$ cat config.mk
export PLATFORM = ihp-sg13g2
export DESIGN_NAME = song_sequencer_flat
export DESIGN_NICKNAME = d
export VERILOG_FILES = /design/src/rtl/song_sequencer_if.sv /design/src/rtl/song_sequencer.sv /design/src/flat_wrapper.sv
export SDC_FILE = /design/constraint.sdc
export NUM_CORES = 1
export LEC_CHECK = 0
export BUFFER_PORTS_ARGS = -buffer_cell sg13g2_buf_2
export CORE_MARGIN = 20
export CORE_UTILIZATION = 50
export DETAILED_ROUTE_END_ITERATION = 8
export HOLD_SLACK_MARGIN = 0.02
export PLACE_DENSITY = 0.83
export SYNTH_ARGS = -nofsm -noshare
export SYNTH_HDL_FRONTEND = slang
export SYNTH_SLANG_ARGS = --single-unit
$ cat constraint.sdc
create_clock -name clk -period 1.72 [get_ports clk]
set_input_delay 0.344 -clock clk [delete_from_list [all_inputs] [get_ports clk]]
set_output_delay 0.344 -clock clk [all_outputs]
set_load 0.02 [all_outputs]
$ cat src/rtl/song_sequencer_if.sv
// Bundle between the song sequencer and its surroundings: transport control, song ROM port and note/tick outputs.
// The master drives start/pause and returns ROM data; the slave is the sequencer.
interface song_sequencer_if #(
    parameter int ADDR_W = 12
);
    logic              start;
    logic              pause;
    logic [33:0]       rom_data;
    logic [ADDR_W-1:0] rom_addr;
    logic              tick;
    logic              note_trigger;
    logic [17:0]       note_data;
    logic [15:0]       song_time;
    logic              playing;
    logic              done;

    modport master (
        output start, pause, rom_data,
        input  rom_addr, tick, note_trigger, note_data, song_time, playing, done
    );

    modport slave (
        input  start, pause, rom_data,
        output rom_addr, tick, note_trigger, note_data, song_time, playing, done
    );
endinterface

$ cat src/rtl/song_sequencer.sv
// Song sequencer: walks a time-stamped song ROM, emitting each note payload once song time reaches its entry time.
// Song time advances by one on every tick, produced by a divider that only runs while playing and not paused.
module song_sequencer #(
    parameter int TICK_DIV = 650000,
    parameter int ADDR_W   = 12
) (
    input  logic                clk,
    input  logic                reset,
    song_sequencer_if.slave     bus
);
    localparam int                DIV_W    = (TICK_DIV > 2) ? $clog2(TICK_DIV) : 1;
    localparam logic [DIV_W-1:0]  DIV_LAST = DIV_W'(TICK_DIV - 1);
    localparam logic [DIV_W-1:0]  DIV_PRE  = DIV_W'(TICK_DIV - 2);
    localparam logic [ADDR_W-1:0] ADDR_MAX = {ADDR_W{1'b1}};
    localparam logic [15:0]       END_MARK = 16'hFFFF;
    localparam logic [15:0]       TIME_MAX = 16'hFFFE;

    typedef enum logic [2:0] {
        IDLE  = 3'd0,
        FETCH = 3'd1,
        LOAD  = 3'd2,
        WAIT  = 3'd3,
        EMIT  = 3'd4,
        DONE  = 3'd5
    } state_t;

    state_t             state_r;
    logic [ADDR_W-1:0]  rom_addr_r;
    logic [DIV_W-1:0]   divider_r;
    logic [15:0]        song_time_r;
    logic [15:0]        entry_time_r;
    logic [17:0]        entry_note_r;
    logic [17:0]        note_data_r;
    logic               tick_r;
    logic               note_trigger_r;
    logic               playing_r;
    logic               done_r;
    logic               end_s;
    logic               advance_s;

    // The divider freezes on the edge that ends the song so no tick coincides with DONE.
    assign end_s     = ((state_r == WAIT) && (entry_time_r == END_MARK)) ||
                       ((state_r == EMIT) && (rom_addr_r == ADDR_MAX));
    assign advance_s = playing_r && !bus.pause && !end_s;

    // Sequencer FSM, tick divider and song clock, all with registered outputs.
    always_ff @(posedge clk or negedge reset) begin
        if (!reset) begin
            state_r        <= IDLE;
            rom_addr_r     <= '0;
            divider_r      <= '0;
            song_time_r    <= 16'h0000;
            entry_time_r   <= 16'h0000;
            entry_note_r   <= 18'h00000;
            note_data_r    <= 18'h00000;
            tick_r         <= 1'b0;
            note_trigger_r <= 1'b0;
            playing_r      <= 1'b0;
            done_r         <= 1'b0;
        end else if (bus.start) begin
            state_r        <= FETCH;
            rom_addr_r     <= '0;
            divider_r      <= '0;
            song_time_r    <= 16'h0000;
            tick_r         <= 1'b0;
            note_trigger_r <= 1'b0;
            playing_r      <= 1'b1;
            done_r         <= 1'b0;
        end else begin
            tick_r         <= 1'b0;
            note_trigger_r <= 1'b0;
            // Tick fires on the step into the terminal count, giving the first tick TICK_DIV cycles after start.
            if (advance_s) begin
                divider_r <= (divider_r == DIV_LAST) ? '0 : divider_r + DIV_W'(1);
                if (divider_r == DIV_PRE) begin
                    tick_r <= 1'b1;
                    if (song_time_r != TIME_MAX) begin
                        song_time_r <= song_time_r + 16'd1;
                    end
                end
            end
            case (state_r)
                IDLE: state_r <= IDLE;
                FETCH: state_r <= LOAD;
                LOAD: begin
                    entry_time_r <= bus.rom_data[33:18];
                    entry_note_r <= bus.rom_data[17:0];
                    state_r      <= WAIT;
                end
                WAIT: begin
                    if (entry_time_r == END_MARK) begin
                        state_r   <= DONE;
                        playing_r <= 1'b0;
                        done_r    <= 1'b1;
                    end else if (song_time_r >= entry_time_r) begin
                        state_r        <= EMIT;
                        note_data_r    <= entry_note_r;
                        note_trigger_r <= 1'b1;
                    end else begin
                        state_r <= WAIT;
                    end
                end
                EMIT: begin
                    if (rom_addr_r == ADDR_MAX) begin
                        state_r   <= DONE;
                        playing_r <= 1'b0;
                        done_r    <= 1'b1;
                    end else begin
                        rom_addr_r <= rom_addr_r + ADDR_W'(1);
                        state_r    <= FETCH;
                    end
                end
                DONE: state_r <= DONE;
                default: begin
                    state_r   <= IDLE;
                    playing_r <= 1'b0;
                    done_r    <= 1'b0;
                end
            endcase
        end
    end

    assign bus.rom_addr     = rom_addr_r;
    assign bus.tick         = tick_r;
    assign bus.note_trigger = note_trigger_r;
    assign bus.note_data    = note_data_r;
    assign bus.song_time    = song_time_r;
    assign bus.playing      = playing_r;
    assign bus.done         = done_r;
endmodule

$ cat src/flat_wrapper.sv
// flat-port wrapper written by rule: the top's interface ports become plain ports
module song_sequencer_flat 
#(
    parameter int TICK_DIV = 650000,
    parameter int ADDR_W   = 12
)
  (clk, reset, bus_start, bus_pause, bus_rom_data, bus_rom_addr, bus_tick, bus_note_trigger, bus_note_data, bus_song_time, bus_playing, bus_done);
  song_sequencer_if #(.ADDR_W(ADDR_W)) bus_i ();
  input  logic clk;
  input  logic reset;
  input wire logic [$bits(bus_i.start)-1:0] bus_start;
  input wire logic [$bits(bus_i.pause)-1:0] bus_pause;
  input wire logic [$bits(bus_i.rom_data)-1:0] bus_rom_data;
  output wire logic [$bits(bus_i.rom_addr)-1:0] bus_rom_addr;
  output wire logic [$bits(bus_i.tick)-1:0] bus_tick;
  output wire logic [$bits(bus_i.note_trigger)-1:0] bus_note_trigger;
  output wire logic [$bits(bus_i.note_data)-1:0] bus_note_data;
  output wire logic [$bits(bus_i.song_time)-1:0] bus_song_time;
  output wire logic [$bits(bus_i.playing)-1:0] bus_playing;
  output wire logic [$bits(bus_i.done)-1:0] bus_done;
  assign bus_i.start = bus_start;
  assign bus_i.pause = bus_pause;
  assign bus_i.rom_data = bus_rom_data;
  assign bus_rom_addr = bus_i.rom_addr;
  assign bus_tick = bus_i.tick;
  assign bus_note_trigger = bus_i.note_trigger;
  assign bus_note_data = bus_i.note_data;
  assign bus_song_time = bus_i.song_time;
  assign bus_playing = bus_i.playing;
  assign bus_done = bus_i.done;
  song_sequencer #(.TICK_DIV(TICK_DIV), .ADDR_W(ADDR_W)) u_core (.clk(clk), .reset(reset), .bus(bus_i));
endmodule
# [After elaboration in Yosys (flattened, before gate mapping)]
# Index checks and enable logic that the tools add are counted.
[word_totals] regBits=107 inputBits=38 out_inout_bits=50 wordCells=79
[classes] addsub=3 order_cmp=1 n_eq_ne=14 n_mux=30 bitwise_logic=2 n_reduce_logical=18
[op_table] cell="$mux W16" n=4
[op_table] cell="$mux W20" n=3
[op_table] cell="$eq A20 B20 Y1 const B" n=2
[op_table] cell="$mux W12" n=3
[op_table] cell="$add A20 B1 Y20 const B" n=1
[op_table] cell="$add A16 B1 Y16 const B" n=1
[op_table] cell="$eq A16 B16 Y1 const B" n=1
[op_table] cell="$ge A16 B16 Y1" n=1
[op_table] cell="$ne A16 B16 Y1 const B" n=1
[op_table] cell="$pmux W3 S5" n=1
[op_table] cell="$mux W1" n=13
[op_table] cell="$add A12 B1 Y12 const B" n=1
[op_table] cell="$eq A12 B12 Y1 const B" n=1
[op_table] cell="$mux W3" n=4
[op_table] cell="$reduce_bool A2 Y1" n=4
[op_table] cell="$eq A3 B2 Y1 const B" n=2
[op_table] cell="$eq A3 B3 Y1 const B" n=2
[op_table] cell="$ne A3 B3 Y1 const B" n=2
[op_table] cell="$pmux W1 S3" n=2
[op_table] cell="$reduce_and A3 Y1" n=2
[op_table] cell="$logic_and A1 B1 Y1" n=4
[op_table] cell="$reduce_and A2 Y1" n=2
[op_table] cell="$reduce_and A4 Y1" n=1
[op_table] cell="$reduce_or A4 Y1" n=1
[op_table] cell="other kinds (7)" n=9

# [Longest topological paths before layout]
# Gate-level depths: netlist of run 1.
[logic_depth] ltp_word=7 mapped_depth=11 ltp_nobuf=7

# [Worst setup path before layout of run 1]
# OpenSTA, ideal clock, no wires.
[synth_path] path_kind="reg2reg" start="register u_core.song_time_r[11], in the netlist u_core.bus.song_time[11]" end="register u_core.note_data_r[0], in the netlist u_core.bus.note_data[0]" setup_ns=0.122 t_arrival_ns=1.391 required_time_ns=1.598 slack_ns=0.207 stages_incl_launch_ff=10 path_buffers=2 synth_period_minus_slack_ns=1.513 path_cell_list="dfrbpq_1 > or2_1 > a221oi_1 > nand4_1 > o21ai_1 > o21ai_1 > nor4_2 > buf_8 > buf_16 > mux2_1"
[synth_via] elab_chain_cells=2
[synth_rtl] item="start, declared" line="song_sequencer.sv:30" source="logic [15:0] song_time_r;"
[synth_rtl] item="start signal, assigned" line="song_sequencer.sv:78" source="song_time_r <= song_time_r + 16'd1;"
[synth_rtl] item="$ge A16 B16 Y1" line="song_sequencer.sv:95" source="end else if (song_time_r >= entry_time_r) begin"
[synth_rtl] item="$reduce_and A4 Y1 (no source line)"
[synth_rtl] item="end signal, assigned" line="song_sequencer.sv:97" source="note_data_r <= entry_note_r;"
[synth_rtl] item="end, declared" line="song_sequencer.sv:33" source="logic [17:0] note_data_r;"
# Every way passes these cells.
# A chain may end at the register's enable or synchronous reset.

# [Final worst setup path of run 1]
[layout_path] start="register u_core.state_r[1]" end="register u_core.divider_r[18]"
[layout_via] elab_chain_cells=6 word_cells_on_any_way=8
[layout_rtl] item="start, declared" line="song_sequencer.sv:27" source="state_t state_r;"
[layout_rtl] item="start signal, assigned" line="song_sequencer.sv:49" source="state_r <= IDLE;"
[layout_rtl] item="start signal, assigned" line="song_sequencer.sv:61" source="state_r <= FETCH;"
[layout_rtl] item="start signal, assigned" line="song_sequencer.sv:83" source="IDLE: state_r <= IDLE;"
[layout_rtl] item="$eq A3 B2 Y1 / $eq A3 B3 Y1 (equally long branches)" line="song_sequencer.sv:42, song_sequencer.sv:43"
[layout_rtl] item="$logic_and A1 B1 Y1, on equally long branches" line="song_sequencer.sv:42, song_sequencer.sv:43"
[layout_rtl] item="$logic_or A1 B1 Y1 *" line="song_sequencer.sv:42" source="assign end_s = ((state_r == WAIT) && (entry_time_r == END_MARK)) ||"
[layout_rtl] item="$logic_not A1 Y1 *" line="song_sequencer.sv:44" source="assign advance_s = playing_r && !bus.pause && !end_s;"
[layout_rtl] item="$logic_and A1 B1 Y1 *" line="song_sequencer.sv:44"
[layout_rtl] item="$reduce_bool A2 Y1 (no source line) *"
[layout_rtl] item="end signal, assigned" line="song_sequencer.sv:74" source="divider_r <= (divider_r == DIV_LAST) ? '0 : divider_r + DIV_W'(1);"
[layout_rtl] item="end, declared" line="song_sequencer.sv:29" source="logic [DIV_W-1:0] divider_r;"
# Mark *: on every way between the ends. The rest lies on a longest branch, timed or not.

==> qor.yml, run 1 <==
netlist_top_cells_area: "dfrbpq_1 (55%), mux2_1 (8.0%), nor2_1 (4.6%), xnor2_1 (3.4%), o21ai_1 (2.9%)"
end_kind: "register"
grt_max_degree: 17
finalCritPeriodShare: 0.928
port_buffers: 87
synth_seq_cells: 107
dp_hpwl_um: 12900
cts_tree: "built"
die-area_mm2: 0.0316
cts_buffers: 17
gp_congestion: 0.527
fin_cells: 615
rr_worst_depth: 8
slew_violations: 0
hold_end: "u_core.entry_note_r[15]"
placed_cells: 591
setup_slack_ns: 0.124
area_growth_syn_to_layout_pct: 12.7
synth-xor-area-share: 0.0581
grt_use_total: 0.0715
yosys.area_share.simple: 0.182
synth_top_cell_by_area: "dfrbpq_1"
finalSetupTns_ns: 0
grt_pass1_wl_um: 26100
synth_top_area_share: 0.552
peakVddDrop_v: 0.00465
vias: 3815
final_cell_area_mm2: 0.0107
drv_cap: 0
grt_pass1_vias: 3963
detail-route-antenna-nets: 0
drt_iter0_markers: 159
clk_latency_ns: 0.34
overflow: 0
core_area_mm2: 0.0182
max-slew-margin-rel: 0.870
yosysMostFrequentCell: "dfrbpq_1"
placed_cell_area_mm2: 0.0102
hp-class: "primary input to register"
worstSetupStartpointType: "register"
start_util: 0.523
p_leak_nw: 528
antenna_found_initial: 0
tightestPinTransition_ns: 0.326
muxShareOfSynthArea: 0.101
required_ns: 1.94
drive_above_1_share: 0.210
synth_comb_area_leader: "simple AND/OR/NAND/NOR gates"
routedWlPerCell_um: 26.9
p_per_area_mw_per_mm2: 504
cts_sinks: 107
min_path_cells: 2
netlist_area_mm2: 0.00949
taps: 0
ys_seq_area_frac: 0.552
yosys-top-cells-count: "dfrbpq_1 (107), nor2_1 (60), mux2_1 (42)"
critPathArrivalTime_ns: 1.81
worst-setup-path-type: "register to register"
failed_checks: "fanout limit"
synth_flop_cell: "dfrbpq_1"
finalSetupViolCount: 0
wirelength_um: 16600
final_nets: 650
netlist_instances: 487
drc: 0
fanout_violations: 1
n_antenna_cell: 0
avgViaCountPerCell: 6.20
min_from: "bus_rom_data[15]"
finalClockSkew_ns: 0.00844
die_x_um: 178
rsz0062_at_grt: "no"
syn-num-nets: 525
clockBufferDepth: 2
die_h_um: 178
synth_compound_area_frac: 0.0560
firstDrtPassIters: 6
critPathMaxFanout: 8
place_worst_setup_slack_ns: 0.0561
row_count: 35
ys_types: 32
reg2reg_from: "u_core.state_r[1]"
r2r_slack_ns: 0.12
power.total_mw: 5.39
io-pin-count: 88
status: "finished with violations"
fmax_mhz: 627
syn_area_per_cell_um2: 19.5
clkTransAtPathRegs_ns: 0.04
r2r_end: "u_core.divider_r[18]"
htreeDepth: 4
cts-root-buf: "buf_4"
period_minus_slack_ns: 1.60
hold_viol: 0
yosysWarningCount: 1
logic make-up (layout without fill, tap and decap cells):
logic type	Yosys count	count (layout)
buf+inv	47	175
mux	52	52
compound gates	52	52
flops	107	107
xor+xnor	38	38
simple gates	191	191
flip-flops by register name, indices dropped and copies added (netlist names):
name and count:
u_core.bus.done 1, u_core.bus.note_data 18, u_core.bus.note_trigger 1, u_core.bus.playing 1
u_core.bus.rom_addr 12, u_core.bus.song_time 16, u_core.bus.tick 1, u_core.divider_r 20
u_core.entry_note_r 18, u_core.entry_time_r 16, u_core.state_r 3
power breakdown:
part	switching [mW]	total [mW]	internal, mW
Sequential	0.124	3.76	3.64
Clock	0.579	1.29	0.711
Combinational	0.139	0.338	0.198
Total	0.842	5.39	4.55
how the worst max path moves through the flow:
stage                                         from                 endpoint  slack, ns  cells past startpoint
after floorplan           u_core.bus.song_time[11]  u_core.bus.note_data[0]       0.21                      9
after global placement     u_core.entry_time_r[11]  u_core.bus.note_data[5]       0.11                      8
after detailed placement   u_core.entry_time_r[11]  u_core.bus.note_data[5]       0.06                      8
after CTS                  u_core.entry_time_r[11]  u_core.bus.note_data[8]       0.04                      8
after global routing       u_core.entry_time_r[11]  u_core.bus.note_data[5]       0.02                      9
final                            u_core.state_r[1]     u_core.divider_r[18]       0.12                      8
final cells by class:
cell class / count / area (um^2)
repair buffers: 136 / 1160
multi-input cells: 333 / 3780
clock buffers: 17 / 392
inverters: 17 / 92.5
fillers: 945 / 7460
clock inverters: 5 / 27.2
flip-flops and latches: 107 / 5240
repair_timing:
action	in CTS	in global routing
hold buffers	0	0
setup buffers	0	2
endpoints found under the setup margin	1	37
gates resized for setup	1	5
pin swaps	0	2
placed cells by master, fill, tap and decap left out:
cell type	synthesis	final
xnor2_1	22	22
buf_2	12	93
nand4_1	18	18
nor2_1	60	59
dfrbpq_1	107	107
nand3_1	18	18
and2_1	10	10
nor2b_1	16	16
nor2_2	1	2
buf_4	2	2
buf_1	9	42
buf_8	6	16
mux2_2	10	10
nand2b_1	15	15
nor3_1	2	2
nand2_1	28	28
mux2_1	42	42
and4_1	6	6
xor2_1	16	16
or3_1	4	4
inv_1	17	22
nor4_1	3	2
nand3b_1	1	1
or2_1	2	2
nor3_2	2	2
o21ai_1	30	30
a21o_1	3	3
a21oi_1	10	10
a221oi_1	9	9
and3_1	2	2
nor4_2	3	4
through the flow:
stage	utilization	hold slack [ns]
after floorplan	-	0.268
after global placement	0.564	0.286
after detailed placement	0.564	0.293
after CTS	0.587	0.179
after global routing	0.589	0.160
final	0.589	0.197
routing by layer:
| metal | global-route usage | up-vias | routed length (um) |
|---|---|---|---|
| Metal1 | - | 2000 | - |
| Metal5 | 0 | - | 0 |
| Metal4 | 0 | 0 | 314 |
| Metal2 | 0.190 | 1750 | 9320 |
| Metal3 | 0.106 | 65 | 6930 |
critical path, cell delays in order (launching register included):
cell and delay [ns]:
dfrbpq_1 0.26, nand2b_1 0.16, nor3_1 0.06, a221oi_1 0.30, buf_2 0.22, buf_1 0.16
nand4_1 0.14, xor2_1 0.13, nor2_1 0.05
Note: power is estimated with default switching activity, not from simulation.
==> run 2, diff against run 1 <==
clock period = 2 ns   (was 1.72 ns; I/O delays follow)
==> run 2 against run 1 <==
Compared with the run above:
- the flow still finishes with violations (fanout limit)
- global-route usage up 0.23 points
- worst hold slack gained 0.054 ns
- sequential power shrank 14%
==> qor.yml, run 2 (synthesized netlist as in run 1, its figures left out) <==
dp_hpwl_um: 13300  # was 12900 um
avgViaCountPerCell: 6.30  # was 6.20
tightestPinTransition_ns: 0.323  # was 0.326 ns
final_nets: 648  # was 650
status: "finished with violations"  # unchanged
worst-setup-path-type: "register to register"  # unchanged
drive_above_1_share: 0.204  # was 0.210
die_h_um: 178  # unchanged
finalCritPeriodShare: 0.944  # was 0.928
fin_cells: 613  # was 615
cts_resized: 0  # was 1
detail-route-antenna-nets: 0  # unchanged
critPathMaxFanout: 5  # was 8
worstPathCellList: "or2_1 > a221oi_1 > nand4_1 > o21ai_1 > o21ai_1 > nor4_2 > buf_2 > buf_1 > mux2_2"  # was nand2b_1 > nor3_1 > a221oi_1 > buf_2 > buf_1 > nand4_1 > xor2_1 > nor2_1
vias: 3859  # was 3815
wirelength_um: 17100  # was 16600 um
routedWlPerCell_um: 27.8  # was 26.9 um
p_per_area_mw_per_mm2: 435  # was 504 mW/mm^2
grt_use_total: 0.0738  # was 0.0715
clk_latency_ns: 0.34  # about the same
place_worst_setup_slack_ns: 0.138  # was 0.0561 ns
fmax_mhz: 530  # was 627 MHz
htreeDepth: 4  # unchanged
start_util: 0.523  # unchanged
overflow: 0  # unchanged
grt_pass1_vias: 4041  # was 3963
antenna_found_initial: 0  # unchanged
finalClockSkew_ns: 0.00577  # was 0.00844 ns
worstSetupStartpointType: "register"  # unchanged
critPathArrivalTime_ns: 2.11  # was 1.81 ns
die-area_mm2: 0.0316  # unchanged
p_leak_nw: 528  # about the same
firstDrtPassIters: 4  # was 6
drv_cap: 0  # unchanged
clockBufferDepth: 2  # unchanged
max-slew-margin-rel: 0.871  # was 0.870
drt_iter0_markers: 184  # was 159
n_antenna_cell: 0  # unchanged
finish.utilization: 0.587  # was 0.589
crit_top_cell: "o21ai_1"
drc: 0  # unchanged
power.total_mw: 4.64  # was 5.39 mW
port_buffers: 87  # unchanged
grt_pass1_wl_um: 26800  # was 26100 um
final_common_cell: "dfrbpq_1"  # unchanged
taps: 0  # unchanged
row_count: 35  # unchanged
clkTransAtPathRegs_ns: 0.04  # about the same
critPathMaxStageDelay_ns: 0.23  # was 0.30 ns
slew_violations: 0  # unchanged
core_area_mm2: 0.0182  # unchanged
fanout_violations: 1  # unchanged
cts_buffers: 17  # unchanged
final_cell_mix: "dfrbpq_1 (107), buf_2 (91), nor2_1 (60)"  # was dfrbpq_1 (107), buf_2 (93), nor2_1 (59)
io-pin-count: 88  # unchanged
setup_slack_ns: 0.111  # was 0.124 ns
regMostFlops: "u_core.divider_r"  # unchanged
gp_congestion: 0.519  # was 0.527
hp-class: "primary input to register"  # unchanged
placed_cells: 587  # was 591
area_growth_syn_to_layout_pct: 12.4  # was 12.7%
grt_max_degree: 17  # unchanged
cts-root-buf: "buf_4"  # unchanged
period_minus_slack_ns: 1.89  # was 1.60 ns
finalSetupViolCount: 0  # unchanged
required_ns: 2.22  # was 1.94 ns
hold_viol: 0  # unchanged
failed_checks: "fanout limit"  # unchanged
cts_sinks: 107  # unchanged
die_x_um: 178  # unchanged
critical_path.slowest_cell: "a221oi_1"  # unchanged
largest_reg_flops: 20  # unchanged
cts_tree: "built"  # unchanged
peakVddDrop_v: 0.00477  # was 0.00465 V
finalSetupTns_ns: 0  # unchanged
fill_cells: 951  # was 945
end_kind: "register"  # unchanged
==> run 2: cell count changes in the layout (fill, tap and decap cells not counted), sizes merged <==
cell	before	now
buf	153	151
==> run 2: cell type report <==
type	instances	area (um^2)	share of cell area
clock inverters	5	27.2	0.00255
clock buffers	17	392	0.0367
flip-flops and latches	107	5240	0.491
inverters	17	92.5	0.00867
multi-input cells	333	3770	0.353
repair buffers	134	1140	0.107
==> run 2: report_power, final <==
group          switching [mW]  internal (mW)
Sequential              0.103           3.13
Combinational           0.122          0.170
Clock                   0.509          0.612
==> run 2: layer usage <==
metal / wire, um / vias up / GRT usage / share of wire
Metal5: 0 / - / 0 / 0
Metal4: 365 / 0 / 0.00130 / 0.021
Metal3: 7020 / 76 / 0.109 / 0.41
Metal2: 9670 / 1787 / 0.195 / 0.57
Metal1: - / 1996 / - / -
==> run 2: final timing paths <==
path	start	end	slack, ns	depth (start not counted)
hold / removal	bus_rom_data[5]	u_core.entry_note_r[5]	0.25	2
setup reg to reg	u_core.bus.song_time[11]	u_core.bus.note_data[5]	0.11	9
setup / recovery	u_core.bus.song_time[11]	u_core.bus.note_data[5]	0.11	9
max in group asynchronous	reset	u_core.entry_note_r[16]	1.13	4
min in group asynchronous	reset	u_core.entry_note_r[11]	0.44	2
hold reg to reg	u_core.divider_r[19]	u_core.divider_r[19]	0.30	1
==> run 2: timing repair <==
item,4_1_cts,5_1_grt
setup endpoints to repair,0,19
hold buffers,0,0
hold endpoints to repair,0,0
setup buffers,0,4
==> run 2: critical path, delay by kind of cell, from the launching register on <==
family,cells,cell delay (ns)
AND/OR/NAND/NOR,3,0.48
multiplexers,1,0.21
AO/OA/AOI/OAI,3,0.55
buffers and inverters,2,0.30
flip-flops,1,0.22
==> run 2: through the flow <==
step	instance area, um^2	hold slack (ns)
global placement	10200	0.285
finish	10700	0.251
global route	10700	0.221
floorplan	9490	0.268
CTS	10600	0.231
detailed placement	10200	0.288
==> run 3, diff against run 2 <==
CELL_PAD_IN_SITES_DETAIL_PLACEMENT = 0   (was unset)
CELL_PAD_IN_SITES_GLOBAL_PLACEMENT = 1   (was unset)
MAX_ROUTING_LAYER = Metal4   (was unset)
PLACE_DENSITY = 0.95   (was 0.83)
==> run 3 against run 2 <==
Compared with the run above:
- the run still ends with fanout limit unresolved
- design area fell by 0.41%
- die area did not move
- global-route usage rose by 2.5 points
- cell count fell by 0.82%
- critical path depth did not move
- routed wire length fell by 3.7%
- register-to-register slack improved by 0.16 ns
- worst setup slack improved by 0.16 ns
- worst hold slack got worse by 0.014 ns
- via count fell by 1.6%
- sequential power barely moved
- first-iteration DRC count rose by 16%
==> qor.yml, run 3 (synthesized netlist as in run 1, its figures left out) <==
min_from: "bus_start"  # was bus_rom_data[5]
max-slew-margin-rel: 0.875  # was 0.871
area_growth_syn_to_layout_pct: 11.9  # was 12.4%
grt_pass1_vias: 3968  # was 4041
row_count: 35  # unchanged
crit_top_cell: "o21ai_1"  # unchanged
final_cell_mix: "dfrbpq_1 (107), buf_2 (91), nor2_1 (60)"  # unchanged
clk_latency_ns: 0.34  # about the same
finalSetupTns_ns: 0  # unchanged
reg2reg_from: "u_core.entry_time_r[11]"  # was u_core.bus.song_time[11]
cts_sinks: 107  # unchanged
hold_viol: 0  # unchanged
io-pin-count: 88  # unchanged
topRoutingLayerUsed: "Metal4"  # unchanged
core_area_mm2: 0.0182  # unchanged
cts_tree: "built"  # unchanged
peakVddDrop_v: 0.00425  # was 0.00477 V
taps: 0  # unchanged
fanout_violations: 1  # unchanged
htreeDepth: 4  # unchanged
drv_cap: 0  # unchanged
dp_hpwl_um: 12900  # was 13300 um
detail-route-antenna-nets: 0  # unchanged
final_nets: 643  # was 648
postCtsSetupRepairBufs: 0  # unchanged
slew_violations: 0  # unchanged
firstDrtPassIters: 4  # unchanged
die_x_um: 178  # unchanged
die_h_um: 178  # unchanged
required_ns: 2.22  # about the same
regMostFlops: "u_core.divider_r"  # unchanged
worst-setup-path-type: "register to register"  # unchanged
holdBufCountCts: 0  # unchanged
wl_metal3_um: 7020  # about the same
wirelength_metal2_um: 9130  # was 9670 um
power.total_mw: 4.63  # was 4.64 mW
rsz0062_at_grt: "no"
grt_max_degree: 17  # unchanged
wl_metal4_um: 276  # was 365 um
n_antenna_cell: 0  # unchanged
critical_path.slowest_cell: "dfrbpq_1"  # was a221oi_1
vias: 3799  # was 3859
port_buffers: 87  # unchanged
clockBufferDepth: 2  # unchanged
period_minus_slack_ns: 1.73  # was 1.89 ns
critPathArrivalTime_ns: 1.95  # was 2.11 ns
grt_use_total: 0.0990  # was 0.0738
antenna_found_initial: 0  # unchanged
routedWlPerCell_um: 27.0  # was 27.8 um
grt_pass1_wl_um: 26000  # was 26800 um
hp-class: "primary input to register"  # unchanged
tightestPinTransition_ns: 0.312  # was 0.323 ns
wirelength_um: 16400  # was 17100 um
largest_reg_flops: 20  # unchanged
worstSetupStartpointType: "register"  # unchanged
start_util: 0.523  # unchanged
crit_path_start: "u_core.entry_time_r[11]"  # was u_core.bus.song_time[11]
p_leak_nw: 535  # was 528 nW
gp_congestion: 0.657  # was 0.519
cts-root-buf: "buf_4"  # unchanged
fmax_mhz: 577  # was 530 MHz
cts_buffers: 17  # unchanged
end_kind: "register"  # unchanged
finish.utilization: 0.585  # was 0.587
cp_num_buf_inv: 2  # unchanged
drive_above_1_share: 0.204  # about the same
status: "finished with violations"  # unchanged
clkTransAtPathRegs_ns: 0.04  # about the same
critPathTopFamily: "compound AO/OA/AOI/OAI gates"  # unchanged
finalSetupViolCount: 0  # unchanged
p_per_area_mw_per_mm2: 436  # was 435 mW/mm^2
overflow: 0  # unchanged
worstPathCellList: "or2_1 > a221oi_1 > nand4_1 > o21ai_1 > o21ai_1 > nor4_2 > buf_2 > buf_1 > mux2_2"  # unchanged
failed_checks: "fanout limit"  # unchanged
drt_iter0_markers: 213  # was 184
die-area_mm2: 0.0316  # unchanged
critPathMaxStageDelay_ns: 0.22  # was 0.23 ns
final_common_cell: "dfrbpq_1"  # unchanged
finalCritPeriodShare: 0.867  # was 0.944
cts_resized: 0  # unchanged
finalClockSkew_ns: 0.0101  # was 0.00577 ns
avgViaCountPerCell: 6.25  # was 6.30
critPathMaxFanout: 7  # was 5
drc: 0  # unchanged
[run 3: cell count changes in the layout (fill, tap and decap cells not counted)]
cell | previous run | this run
buf_1 | 42 | 38
buf_4 | 2 | 1
[run 3: report_power, final]
part	total, mW	switching, mW	internal, mW
sequential	3.23	0.103	3.13
clock	1.11	0.500	0.611
combinational	0.292	0.121	0.170
[run 3: final timing paths]
| path | end | slack (ns) | depth (start not counted) |
|---|---|---|---|
| max | u_core.bus.note_data[7] | 0.27 | 9 |
| min | u_core.state_r[2] | 0.24 | 2 |
| max reg2reg | u_core.bus.note_data[7] | 0.27 | 9 |
| min reg2reg | u_core.divider_r[16] | 0.30 | 1 |
| max in group asynchronous | u_core.entry_note_r[15] | 1.14 | 4 |
| min in group asynchronous | u_core.bus.note_data[8] | 0.42 | 2 |
[run 3: area by class of cell]
cell class	instances	area [um^2]
Clock buffer	17	392
Fill cell	925	7540
Multi-Input combinational cell	333	3770
Sequential cell	107	5240
Inverter	17	92.5
Clock inverter	5	27.2
Timing Repair Buffer	129	1100
[run 3: layer usage]
layer   vias to the layer above  track usage
Metal1                     1988            -
Metal2                     1753        0.187
Metal3                       58        0.108
Metal4                        0            0
Metal5                        -            -
[run 3: metrics by stage]
step | area (um^2) | instances | hold WS, ns | setup WS, ns
after floorplan | 9490 | 487 | 0.268 | 0.487
after global placement | 10200 | 586 | 0.286 | 0.329
after detailed placement | 10200 | 586 | 0.288 | 0.273
after CTS | 10600 | 608 | 0.235 | 0.266
after global routing | 10600 | 608 | 0.209 | 0.0601
final | 10600 | 608 | 0.237 | 0.267
